### config.mk
export PLATFORM = ihp-sg13g2
export DESIGN_NAME = smem_fill_ctrl_flat
export DESIGN_NICKNAME = d
export VERILOG_FILES = /design/src/rtl/smem_fill_if.sv /design/src/rtl/smem_fill_ctrl.sv /design/src/flat_wrapper.sv
export SDC_FILE = /design/constraint.sdc
export NUM_CORES = 1
export LEC_CHECK = 0
export BUFFER_PORTS_ARGS = -buffer_cell sg13g2_buf_2
export CAP_MARGIN = 20
export CORE_ASPECT_RATIO = 0.6
export CORE_MARGIN = 18
export CORE_UTILIZATION = 30
export DETAILED_ROUTE_END_ITERATION = 8
export PLACE_DENSITY_LB_ADDON = 0.3
export RECOVER_POWER = 50
export SYNTH_ARGS = -nofsm -noshare
export SYNTH_HDL_FRONTEND = slang
export SYNTH_SLANG_ARGS = --single-unit
### constraint.sdc
create_clock -name clk -period 2.39 [get_ports clk]
set_input_delay 0.478 -clock clk [delete_from_list [all_inputs] [get_ports clk]]
set_output_delay 0.478 -clock clk [all_outputs]
set_load 0.03 [all_outputs]
### src/rtl/smem_fill_if.sv
// CPU-side screen-memory bus shared by the CPU path and the fill engine.
// The slave modport is the arbiter's view; master is the driver's side.
interface smem_fill_if #(
  parameter int unsigned Abits = 11,
  parameter int unsigned Dbits = 32
);
  logic             cpu_smem_sel;
  logic             cpu_smem_wr;
  logic [Abits-1:0] cpu_smem_addr;
  logic [Dbits-1:0] cpu_smem_wd;
  logic             fill_start;
  logic [Dbits-1:0] fill_value;
  logic [Abits-1:0] fill_base;
  logic [Abits:0]   fill_len;
  logic             smem_wr;
  logic [Abits-1:0] smem_addr;
  logic [Dbits-1:0] smem_wd;
  logic             busy;
  logic             done;
  logic             err;

  modport master (
    output cpu_smem_sel, cpu_smem_wr, cpu_smem_addr, cpu_smem_wd,
    output fill_start, fill_value, fill_base, fill_len,
    input  smem_wr, smem_addr, smem_wd, busy, done, err
  );

  modport slave (
    input  cpu_smem_sel, cpu_smem_wr, cpu_smem_addr, cpu_smem_wd,
    input  fill_start, fill_value, fill_base, fill_len,
    output smem_wr, smem_addr, smem_wd, busy, done, err
  );
endinterface

### src/rtl/smem_fill_ctrl.sv
// Screen-memory fill engine sharing the CPU port; the CPU always wins and the
// engine writes one location per cycle the CPU leaves the port free.
module smem_fill_ctrl #(
  parameter int unsigned Nloc  = 1200,
  parameter int unsigned Abits = 11,
  parameter int unsigned Dbits = 32
) (
  input logic        clk,
  input logic        reset_n,
  smem_fill_if.slave bus
);

  localparam int unsigned LW = Abits + 1;
  localparam logic [LW-1:0] NlocW = LW'(Nloc);

  typedef enum logic [1:0] {StIdle, StFill, StDone} state_e;

  state_e           state_q, state_d;
  logic [LW-1:0]    offset_q, offset_d;
  logic [LW-1:0]    len_q, len_d;
  logic [Abits-1:0] base_q, base_d;
  logic [Dbits-1:0] value_q, value_d;
  logic             err_q, err_d;

  logic [LW-1:0]    len_clamp;
  logic [LW-1:0]    addr_sum;
  logic [Abits-1:0] fill_addr;

  always_ff @(posedge clk or negedge reset_n) begin
    if (!reset_n) begin
      state_q  <= StIdle;
      offset_q <= '0;
      len_q    <= '0;
      base_q   <= '0;
      value_q  <= '0;
      err_q    <= 1'b0;
    end else begin
      state_q  <= state_d;
      offset_q <= offset_d;
      len_q    <= len_d;
      base_q   <= base_d;
      value_q  <= value_d;
      err_q    <= err_d;
    end
  end

  // Sum is at most 2*Nloc-2, so a single conditional subtract wraps the run.
  always_comb begin
    len_clamp = (bus.fill_len > NlocW) ? NlocW : bus.fill_len;
    addr_sum  = {1'b0, base_q} + offset_q;
    fill_addr = (addr_sum >= NlocW) ? Abits'(addr_sum - NlocW) : Abits'(addr_sum);
  end

  always_comb begin
    state_d  = state_q;
    offset_d = offset_q;
    len_d    = len_q;
    base_d   = base_q;
    value_d  = value_q;
    err_d    = err_q;
    unique case (state_q)
      StIdle: begin
        if (bus.fill_start) begin
          value_d  = bus.fill_value;
          base_d   = bus.fill_base;
          len_d    = len_clamp;
          offset_d = '0;
          err_d    = 1'b0;
          if ({1'b0, bus.fill_base} >= NlocW) begin
            state_d = StDone;
            err_d   = 1'b1;
          end else if (len_clamp == '0) begin
            state_d = StDone;
          end else begin
            state_d = StFill;
          end
        end
      end
      StFill: begin
        if (!bus.cpu_smem_sel) begin
          offset_d = offset_q + LW'(1);
          if (offset_q == len_q - LW'(1)) begin
            state_d = StDone;
          end
        end
      end
      StDone: begin
        state_d = StIdle;
      end
      default: begin
        state_d = StIdle;
      end
    endcase
  end

  always_comb begin
    bus.smem_addr = bus.cpu_smem_addr;
    bus.smem_wd   = bus.cpu_smem_wd;
    bus.smem_wr   = bus.cpu_smem_wr;
    if (!bus.cpu_smem_sel && (state_q == StFill)) begin
      bus.smem_addr = fill_addr;
      bus.smem_wd   = value_q;
      bus.smem_wr   = 1'b1;
    end
    bus.busy = (state_q == StFill);
    bus.done = (state_q == StDone);
    bus.err  = err_q;
  end

endmodule

### src/flat_wrapper.sv
// flat-port wrapper written by rule: the top's interface ports become plain ports
module smem_fill_ctrl_flat 
#(
  parameter int unsigned Nloc  = 1200,
  parameter int unsigned Abits = 11,
  parameter int unsigned Dbits = 32
)
  (clk, reset_n, bus_cpu_smem_sel, bus_cpu_smem_wr, bus_cpu_smem_addr, bus_cpu_smem_wd, bus_fill_start, bus_fill_value, bus_fill_base, bus_fill_len, bus_smem_wr, bus_smem_addr, bus_smem_wd, bus_busy, bus_done, bus_err);
  smem_fill_if #(.Abits(Abits), .Dbits(Dbits)) bus_i ();
  input logic clk;
  input logic reset_n;
  input wire logic [$bits(bus_i.cpu_smem_sel)-1:0] bus_cpu_smem_sel;
  input wire logic [$bits(bus_i.cpu_smem_wr)-1:0] bus_cpu_smem_wr;
  input wire logic [$bits(bus_i.cpu_smem_addr)-1:0] bus_cpu_smem_addr;
  input wire logic [$bits(bus_i.cpu_smem_wd)-1:0] bus_cpu_smem_wd;
  input wire logic [$bits(bus_i.fill_start)-1:0] bus_fill_start;
  input wire logic [$bits(bus_i.fill_value)-1:0] bus_fill_value;
  input wire logic [$bits(bus_i.fill_base)-1:0] bus_fill_base;
  input wire logic [$bits(bus_i.fill_len)-1:0] bus_fill_len;
  output wire logic [$bits(bus_i.smem_wr)-1:0] bus_smem_wr;
  output wire logic [$bits(bus_i.smem_addr)-1:0] bus_smem_addr;
  output wire logic [$bits(bus_i.smem_wd)-1:0] bus_smem_wd;
  output wire logic [$bits(bus_i.busy)-1:0] bus_busy;
  output wire logic [$bits(bus_i.done)-1:0] bus_done;
  output wire logic [$bits(bus_i.err)-1:0] bus_err;
  assign bus_i.cpu_smem_sel = bus_cpu_smem_sel;
  assign bus_i.cpu_smem_wr = bus_cpu_smem_wr;
  assign bus_i.cpu_smem_addr = bus_cpu_smem_addr;
  assign bus_i.cpu_smem_wd = bus_cpu_smem_wd;
  assign bus_i.fill_start = bus_fill_start;
  assign bus_i.fill_value = bus_fill_value;
  assign bus_i.fill_base = bus_fill_base;
  assign bus_i.fill_len = bus_fill_len;
  assign bus_smem_wr = bus_i.smem_wr;
  assign bus_smem_addr = bus_i.smem_addr;
  assign bus_smem_wd = bus_i.smem_wd;
  assign bus_busy = bus_i.busy;
  assign bus_done = bus_i.done;
  assign bus_err = bus_i.err;
  smem_fill_ctrl #(.Nloc(Nloc), .Abits(Abits), .Dbits(Dbits)) u_core (.clk(clk), .reset_n(reset_n), .bus(bus_i));
endmodule
==> impl_metrics.yaml, run 1 <==
run_status:
  status: "finished, violations left"
  violations: "max-fanout violations, negative setup slack"
grt:
  grt_pass1_wl_um: 30690
  grt_max_degree: 17
  grt_pass1_vias: 4750
  grt-ovfl-total: 0
  gr-usage-all-layers: 0.06561
  grt_antenna_before_repair: 0
synth:
  yosysTopAreaCell: "dfrbpq_1"
  synth-simple-area-share: 0.1811
  synth-main-ff-cell: "dfrbpq_1"
  synth_comb_area_leader: "multiplexers"
  yosysWarnings: 1
  syn_area_um2: 8234
  synth_top_area_frac: 0.4105
  ys_types: 33
  ys_top_cells_by_area: "dfrbpq_1, mux2_1, o21ai_1"
  synth-compound-area-share: 0.09406
  synthXorXnorAreaFrac: 0.06170
  ys_seq_area_frac: 0.4105
  synth_seq_cells: 69
  netlist_instances: 491
  avgSynthCellArea_um2: 16.77
  synth_nets: 594
  synthMuxAreaShare: 0.1875
floorplan:
  die_y_um: 164.3
  dieArea_um2: 41060
  ioPinCount: 150
  tapCellCount: 0
  rows: 33
  die_x_um: 249.9
  initial_core_util: 0.3090
  design.core.area_um2: 26640
setup_path:
  path_buf_inv: 4
  cp_cell_sequence: "nand4_1, and4_1, and3_2, o21ai_1, buf_2, a21oi_1, or4_1, o21ai_1, xor2_1, buf_1, o21ai_1, buf_1, a21o_1, a22oi_1, nand2_2, buf_8"
  crit_fanout: 5
  cp.required_ns: 1.91
  worstPathArrival_ns: 2.35
  path_class: "reg -> out"
  reg2reg_depth: 12
  worst_path_most_repeated_cell: "o21ai_1"
  reg2reg_to: "u_core.state_q[1]"
  worst_setup_path_start_kind: "register"
  cp_slowest_stage_delay_ns: 0.23
  cp_top_family: "simple AND/OR/NAND/NOR gates"
  r2r_start: "u_core.len_q[1]"
  worstSetupEndpointType: "output port"
  slowest_stage: "xor2_1"
  crit_cells: 16
  r2r_setup_slack_ns: 0.55
placement:
  dp_hpwl_um: 16350
  gp_congestion: 0.5750
  portBuffers: 149
timing:
  holdWs_ns: 0.3160
  setup_slack_ns: -0.4416
  slew_violations: 0
  skew_ns: 0.004343
  drv_fanout: 1
  fmax_mhz: 353.2
  rsz0062_at_grt: "yes"
  tightest_slew_ns: 0.3165
  setup_violations: 7
  finalHoldViolations: 0
  slew_headroom: 0.8738
  fin_crit_ns: 2.832
  timing.final.crit_share: 1.185
  final.setup.tns_ns: -2.537
route:
  ant_nets: 0
  via_count: 4260
  routed_wl_um: 20030
  post_drt_wl_per_cell_um: 26.89
  drc: 0
  drt-vias-per-instance: 5.718
  drtIter0Drc: 152
  dr.pass1.iters: 6
clocking:
  cts_hold_buffers: 0
  htree_levels: 4
  insertion_delay_ns: 0.29
  clk_pin_slew_ns: 0.03
  ctsRootBufferMaster: "buf_8"
  cts_tree: "built"
  clk_path_buf_depth: 2
  clock_sinks: 69
  numCtsBuffers: 17
run:
  drv_cap: 0
worst_hold_path:
  hold_path_end: "u_core.value_q[3]"
  hold_path_depth: 1
  min_from: "u_core.value_q[3]"
  hold_path_class: "reg -> reg"
power:
  leakage_uw: 1.048
  power_density_nw_per_um2: 548.9
  ir_worst_vdd_mv: 8.423
final_layout:
  fin_nets: 839
  syn2layout_area_growth_pct: 32.15
  antenna_cells: 0
  layout-drive-gt1-share: 0.2550
==> stage by stage <==
step,util,instances,total power (uW),worst slack [ns],area (um^2)
final,0.4084,745,5973,-0.4416,10880
after global routing,0.4084,745,6311,-0.6505,10880
after CTS,0.4074,743,6002,-0.4144,10850
after detailed placement,0.3724,705,4487,-0.1582,9923
after global placement,0.3724,705,4437,-0.06171,9923
after floorplan,-,491,3876,-0.1376,8237
==> kinds of logic after synthesis <==
logic type                Yosys count
and+or+nand+nor                   165
muxes                              85
AOI/OAI and AO/OA                  79
DFF                                69
buffers and inverters              58
xor gates and xnor gates           35
==> Yosys cell counts, drive strengths merged (2+ instances only) <==
| master | number |
|---|---|
| nand2b | 5 |
| nand4 | 12 |
| nor2b | 10 |
| nand2 | 23 |
| inv | 21 |
| nand3 | 15 |
| dfrbpq | 69 |
| or4 | 4 |
| a21o | 4 |
| nor3 | 18 |
| mux2 | 85 |
| buf | 37 |
| a22oi | 8 |
| nor4 | 8 |
| and2 | 15 |
| and3 | 6 |
| a21oi | 24 |
| nand3b | 2 |
| or3 | 2 |
| a221oi | 5 |
| nor2 | 40 |
| or2 | 4 |
| o21ai | 38 |
| xor2 | 17 |
| xnor2 | 18 |
==> worst max path at each step <==
stage	slack (ns)	end	startpoint
3_3_place_gp	-0.06	bus_smem_addr[4]	u_core.offset_q[0]
2_1_floorplan	-0.14	bus_smem_addr[8]	u_core.base_q[0]
5_1_grt	-0.65	bus_smem_addr[6]	u_core.offset_q[0]
6_report	-0.44	bus_smem_addr[6]	u_core.base_q[0]
3_5_place_dp	-0.16	bus_smem_addr[6]	u_core.offset_q[0]
4_1_cts	-0.41	bus_smem_addr[6]	u_core.offset_q[0]
==> area by class of cell <==
| type | count | area (um^2) |
|---|---|---|
| Fill cell | 1691 | 15760 |
| Multi-Input combinational cell | 364 | 4342 |
| Inverter | 21 | 114.3 |
| Timing Repair Buffer | 263 | 2224 |
| Clock inverter | 11 | 59.88 |
| Clock buffer | 17 | 749.3 |
| Sequential cell | 69 | 3391 |
==> registers in the layout (all words and copies together) (netlist names) <==
register,count
u_core.value_q,32
u_core.bus.err,1
u_core.len_q,11
u_core.offset_q,12
u_core.state_q,2
u_core.base_q,11
==> power breakdown <==
group	total [uW]	switching, uW	internal [uW]
logic	2130	1090	1040
clock network	1430	419	1010
registers	2410	206	2210
==> cell usage in the layout, fill, tap and decap left out, drive strengths merged, types with 12 or more instances in the layout <==
| master | instances |
|---|---|
| nand3 | 15 |
| nor3 | 18 |
| mux2 | 85 |
| o21ai | 38 |
| xnor2 | 18 |
| buf | 280 |
| nand4 | 12 |
| a21oi | 24 |
| and2 | 15 |
| xor2 | 17 |
| nor2 | 40 |
| dfrbpq | 69 |
| inv | 32 |
| nand2 | 23 |
==> routing by layer <==
layer,vias up,GRT usage,wire length [um]
Metal2,1925,0.1361,9393
Metal3,58,0.1253,10320
Metal5,-,0,11
Metal1,2275,-,-
Metal4,2,0.001631,307
==> what timing repair did <==
item	4_1_cts	5_1_grt
setup buffers	10	2
pin swaps	18	17
gates cloned	0	0
resized for setup	14	7
setup endpoints to repair	7	7
No activity file was read; power rests on OpenSTA's default activity.
==> inputs of run 2 (changes only) <==
--- a/config.mk
+++ b/config.mk
@@ -7,7 +7,7 @@
 export LEC_CHECK = 0
 export BUFFER_PORTS_ARGS = -buffer_cell sg13g2_buf_2
 export CAP_MARGIN = 20
-export CORE_ASPECT_RATIO = 0.6
+export CORE_ASPECT_RATIO = 1.2
 export CORE_MARGIN = 18
 export CORE_UTILIZATION = 30
 export DETAILED_ROUTE_END_ITERATION = 8
==> run 2 against run 1 <==
Effect of this change: the flow still finishes with violations (max-fanout violations, negative setup slack); die area shrank 0.83%; register-to-register slack gained 0.09 ns; global-route usage shrank 0.17 points; clock skew grew 0.0017 ns; clock power is essentially flat; count of clock-buffer cells in the layout is the same; cell count grew 2.1%; maximum frequency shrank 0.35%; worst setup slack lost 0.0099 ns; final area grew 1.6%.
==> impl_metrics.yaml, run 2 (synthesis gave the netlist of run 1 again) <==
final_layout:
  final_core_utilization: 0.4127
  antenna_cells: 0
  syn2layout_area_growth_pct: 34.22
  final_common_cell: "buf_2"
  final_cell_mix: "buf_2, buf_1, mux2_1, dfrbpq_1, o21ai_1"
  fin_nets: 855
  top_regs: "u_core.value_q: 32 flops, u_core.offset_q: 12 flops"
  layout-drive-gt1-share: 0.2562
  regMostFlops: "u_core.value_q"
  final_cells: 761
  largest_register_ffs: 32
clocking:
  clock_sinks: 69
  cts_tree: "built"
  numCtsBuffers: 17
  cts_hold_buffers: 0
  htree_levels: 4
  ctsRootBufferMaster: "buf_8"
  insertion_delay_ns: 0.29
  clk_path_buf_depth: 2
  clk_pin_slew_ns: 0.03
setup_path:
  slowest_stage: "a221oi_1"
  worstPathArrival_ns: 2.36
  path_class: "reg -> out"
  worst_setup_path_start_kind: "register"
  worstSetupEndpointType: "output port"
  cp.required_ns: 1.91
  cp_slowest_stage_delay_ns: 0.21
  crit_fanout: 5
  cp_cell_sequence: "buf_8, nand4_1, and4_1, and3_2, buf_2, or2_2, a221oi_1, and2_1, a21o_2, a22oi_1, buf_1, o21ai_1, a21oi_1, a221oi_1, nand2_2, buf_4"
  worst_path_most_repeated_cell: "a221oi_1"
run_status:
  status: "finished, violations left"
  violations: "max-fanout violations, negative setup slack"
floorplan:
  dieArea_um2: 40720
  ioPinCount: 150
  rows: 47
  die_x_um: 187.2
  die_y_um: 217.5
  tapCellCount: 0
  design.core.area_um2: 26780
  initial_core_util: 0.3075
timing:
  setup_violations: 8
  rsz0062_at_grt: "yes"
  skew_ns: 0.006037
  timing.final.crit_share: 1.189
  drv_fanout: 1
  holdWs_ns: 0.3155
  fin_crit_ns: 2.841
  tightest_slew_ns: 0.3314
  finalHoldViolations: 0
  fmax_mhz: 351.9
  slew_headroom: 0.8678
  setup_slack_ns: -0.4515
  slew_violations: 0
power:
  ir_worst_vdd_mv: 5.812
  power_density_nw_per_um2: 537.7
  leakage_uw: 1.051
placement:
  dp_hpwl_um: 15610
  portBuffers: 149
  gp_congestion: 0.5797
  placed_cells: 700
route:
  post_drt_wl_per_cell_um: 25.19
  dr.pass1.iters: 4
  routed_wl_um: 19170
  drtIter0Drc: 191
  ant_nets: 0
  via_count: 4276
  drt-vias-per-instance: 5.619
  drc: 0
run:
  drv_cap: 0
grt:
  grt-ovfl-total: 0
  gr-usage-all-layers: 0.06395
  grt_pass1_wl_um: 30180
  grt_max_degree: 17
  grt_pass1_vias: 4579
  grt_antenna_before_repair: 0
worst_hold_path:
  hold_path_class: "reg -> reg"
[run 2: cell count changes in the layout (fill, tap and decap cells not counted), sizes merged]
| cell | delta |
|---|---|
| buf | +16 |
[run 2: layout make-up]
cell class | instances | area (um^2)
clock buffers | 17 | 749.3
clock inverters | 11 | 59.88
fillers | 1689 | 15730
inverters | 21 | 114.3
multi-input cells | 364 | 4349
flip-flops and latches | 69 | 3391
repair buffers | 279 | 2388
[run 2: path summary, 6_finish.rpt]
check                                   from                end  cells after the start  slack (ns)
min in group asynchronous            reset_n    u_core.len_q[4]                      1        0.46
max reg2reg                  u_core.len_q[1]  u_core.state_q[1]                     12        0.64
max in group asynchronous            reset_n  u_core.value_q[6]                      3        1.38
min reg2reg                u_core.value_q[6]  u_core.value_q[6]                      1        0.32
min                        u_core.value_q[6]  u_core.value_q[6]                      1        0.32
max                         u_core.base_q[0]   bus_smem_addr[6]                     16       -0.45
[run 2: per-layer routing]
metal	routed length (um)	vias to the layer above	GRT usage
Metal5	1	-	0
Metal4	444	2	0
Metal1	-	2309	-
Metal2	10690	1886	0.1687
Metal3	8035	79	0.09588
[run 2: critical path, delay by kind of cell (launching register included)]
kind | cells | cell delay (ns)
AOI/OAI and AO/OA | 6 | 0.81
and+or+nand+nor | 6 | 0.70
buffers and inverters | 4 | 0.36
DFF | 1 | 0.20
[run 2: where the power goes]
part           internal, uW  switching, uW  total [uW]
logic                  1060           1050        2100
registers              2210            208        2410
clock network          1010            413        1430
total                  4280           1670        5940
[run 2: what timing repair did]
| action | 4_1_cts | 5_1_grt |
|---|---|---|
| setup buffers | 26 | 10 |
| setup endpoints to repair | 7 | 8 |
| pin swaps | 18 | 13 |
| resized for setup | 22 | 6 |
[run 2: stage by stage]
stage	setup TNS, ns	instance area (um^2)	total power [uW]	setup slack, ns
2_1_floorplan	-0.5175	8237	3876	-0.1376
3_3_place_gp	-0.08988	9887	4402	-0.05145
3_5_place_dp	-0.8062	9887	4451	-0.1588
4_1_cts	-2.536	10990	5962	-0.3888
5_1_grt	-4.487	11050	6280	-0.6420
6_report	-3.024	11050	5943	-0.4515
==> inputs of run 3 (changes only) <==
--- a/config.mk
+++ b/config.mk
@@ -5,6 +5,7 @@
 export SDC_FILE = /design/constraint.sdc
 export NUM_CORES = 1
 export LEC_CHECK = 0
+export ABC_AREA = 1
 export BUFFER_PORTS_ARGS = -buffer_cell sg13g2_buf_2
 export CAP_MARGIN = 20
 export CORE_ASPECT_RATIO = 1.2
==> run 3 against run 2 <==
Effect of this change: the flow still finishes with violations (max-fanout violations, negative setup slack); power fell by 4.0%; combinational power shrank 10%; synthesized area shrank 9.1%; largest power group unchanged; highest routed layer is now Metal4; critical path type unchanged; global-route usage shrank 0.26 points.
==> impl_metrics.yaml, run 3 <==
clocking:
  clock_sinks: 69
  cts_tree: "built"
  insertion_delay_ns: 0.29
  clk_pin_slew_ns: 0.03
  cts_hold_buffers: 0
  clk_path_buf_depth: 2
  htree_levels: 4
  numCtsBuffers: 17
  ctsRootBufferMaster: "buf_8"
placement:
  portBuffers: 149
  dpl-instance-area_um2: 8989
  post-place-ws_ns: 0.05463
  dp_hpwl_um: 13960
  placed_cells: 641
  gp_congestion: 0.5683
power:
  leakage_uw: 0.9519
  ir_worst_vdd_mv: 6.571
  power_density_nw_per_um2: 563.7
synth:
  synth_nets: 574
  synthTopCellsByCount: "mux2_1, dfrbpq_1, nand2_1"
  netlist_instances: 471
  yosysMostFrequentCell: "mux2_1"
  ys_top_cells_by_area: "dfrbpq_1, mux2_1, nand2_1"
  ys_types: 26
  yosysTopAreaCell: "dfrbpq_1"
  yosysWarnings: 1
  synth_seq_cells: 69
  avgSynthCellArea_um2: 15.90
  syn_area_um2: 7488
  synth-main-ff-cell: "dfrbpq_1"
  synth_top_area_frac: 0.4514
  ys_seq_area_frac: 0.4514
grt:
  grt_pass1_vias: 4003
  grt_antenna_before_repair: 0
  grt_max_degree: 17
  gr-usage-all-layers: 0.06136
  grt_pass1_wl_um: 26270
  grt-ovfl-total: 0
timing:
  finalHoldViolations: 0
  fmax_mhz: 379.3
  tightest_slew_ns: 0.2455
  skew_ns: 0.002655
  timing.final.crit_share: 1.103
  drv_fanout: 1
  fin_crit_ns: 2.637
  setup_violations: 8
  final.setup.tns_ns: -1.463
  slew_headroom: 0.9021
  setup_slack_ns: -0.2466
  rsz0062_at_grt: "yes"
  slew_violations: 0
floorplan:
  design.core.area_um2: 24410
  dieArea_um2: 37680
  die_x_um: 180.2
  rows: 45
  initial_core_util: 0.3067
  ioPinCount: 150
  die_y_um: 209.1
  tapCellCount: 0
worst_hold_path:
  hold_path_class: "reg -> reg"
route:
  routed_wl_um: 17120
  via_count: 3683
  dr.pass1.iters: 4
  ant_nets: 0
  drt-vias-per-instance: 5.254
  post_drt_wl_per_cell_um: 24.42
  drc: 0
  drtIter0Drc: 126
setup_path:
  worstPathArrival_ns: 2.16
  worst_setup_path_start_kind: "register"
  worstSetupEndpointType: "output port"
  cp.required_ns: 1.91
  cp_cell_sequence: "nand2_2, o21ai_1, buf_1, nand2_2, nand2_2, nand2_2, nand3_1, nand3_1, buf_1, and2_2, nand2_2, nor2b_2, nor2_2, nor2_2, nand2_2, nand2_2, nand2_2, buf_1, nand2_2, nand2_2, nand3_1, nand2_1, buf_8"
  cp_slowest_stage_delay_ns: 0.19
  path_class: "reg -> out"
  slowest_stage: "dfrbpq_2"
  crit_fanout: 8
  worst_path_most_repeated_cell: "nand2_2"
final_layout:
  largest_register_ffs: 32
  final_area_um2: 10120
  layout-drive-gt1-share: 0.2782
  antenna_cells: 0
  fin_nets: 795
  regMostFlops: "u_core.value_q"
  final_common_cell: "buf_2"
  final_cell_mix: "buf_2, buf_1, mux2_1, dfrbpq_1, inv_1"
  syn2layout_area_growth_pct: 35.21
  final_cells: 701
  top_regs: "u_core.value_q: 32 flops, u_core.offset_q: 12 flops"
run_status:
  violations: "max-fanout violations, negative setup slack"
  status: "finished, violations left"
run:
  drv_cap: 0
run 3: cell count changes after synthesis, moves of 12 or more:
cell / before / now
o21ai_1: 38 / 26
nand2_1: 23 / 69
xor2_1: 17 / 5
inv_1: 21 / 53
and2_1: 15 / 1
mux2_1: 84 / 70
run 3: worst paths after layout:
check	cells past startpoint	start	slack (ns)	endpoint
worst max register to register	15	u_core.len_q[1]	0.63	u_core.state_q[1]
worst min register to register	2	u_core.bus.err	0.30	u_core.bus.err
worst max-delay path	23	u_core.offset_q[0]	-0.25	bus_smem_addr[6]
max in group asynchronous	4	reset_n	1.32	u_core.value_q[20]
worst min-delay path	2	u_core.bus.err	0.30	u_core.bus.err
min in group asynchronous	1	reset_n	0.44	u_core.value_q[13]
run 3: cell type report:
type	instances	area, um^2
fill	1563	14290
multi-input combinational	331	3701
sequential	69	3387
timing repair buffer	220	1938
clock buffer	17	749.3
inverter	53	288.5
clock inverter	11	59.88
run 3: logic make-up after synthesis:
logic type | after synthesis | share of synthesized area
and+or+nand+nor | 177 | 0.1960
xor gates and xnor gates | 29 | 0.05622
buffers and inverters | 71 | 0.05912
muxes | 70 | 0.1696
AOI/OAI and AO/OA | 55 | 0.06758
DFF | 69 | 0.4514
run 3: metal layers:
| layer | vias to the layer above | track usage | wire (um) |
|---|---|---|---|
| Metal1 | 2056 | - | - |
| Metal2 | 1602 | 0.1580 | 9707 |
| Metal3 | 25 | 0.09424 | 7227 |
| Metal4 | 0 | 0.0007068 | 183 |
| Metal5 | - | 0 | 0 |
run 3: per-stage QoR:
stage	power, uW	hold WS (ns)	util
after floorplan	3618	0.2761	-
after global placement	4063	0.2940	0.3682
after detailed placement	4103	0.2931	0.3682
after CTS	5667	0.3053	0.4097
after global routing	6018	0.3268	0.4147
final	5707	0.3019	0.4147
run 3: critical path, delay by kind of cell, from the launching register on:
family | cells | cell delay [ns]
and+or+nand+nor | 18 | 1.16
AOI/OAI and AO/OA | 1 | 0.12
buffers and inverters | 4 | 0.42
DFF | 1 | 0.19
run 3: where the power goes:
| group | switching [uW] | internal, uW | total, uW |
|---|---|---|---|
| Combinational | 977 | 911 | 1890 |
| Clock | 409 | 1010 | 1420 |
| Sequential | 192 | 2200 | 2400 |
run 3: what timing repair did:
item	CTS	global route
gates resized for setup	7	16
pin swaps	7	11
setup buffers	26	8
setup endpoints to repair	7	8
cloned	0	0
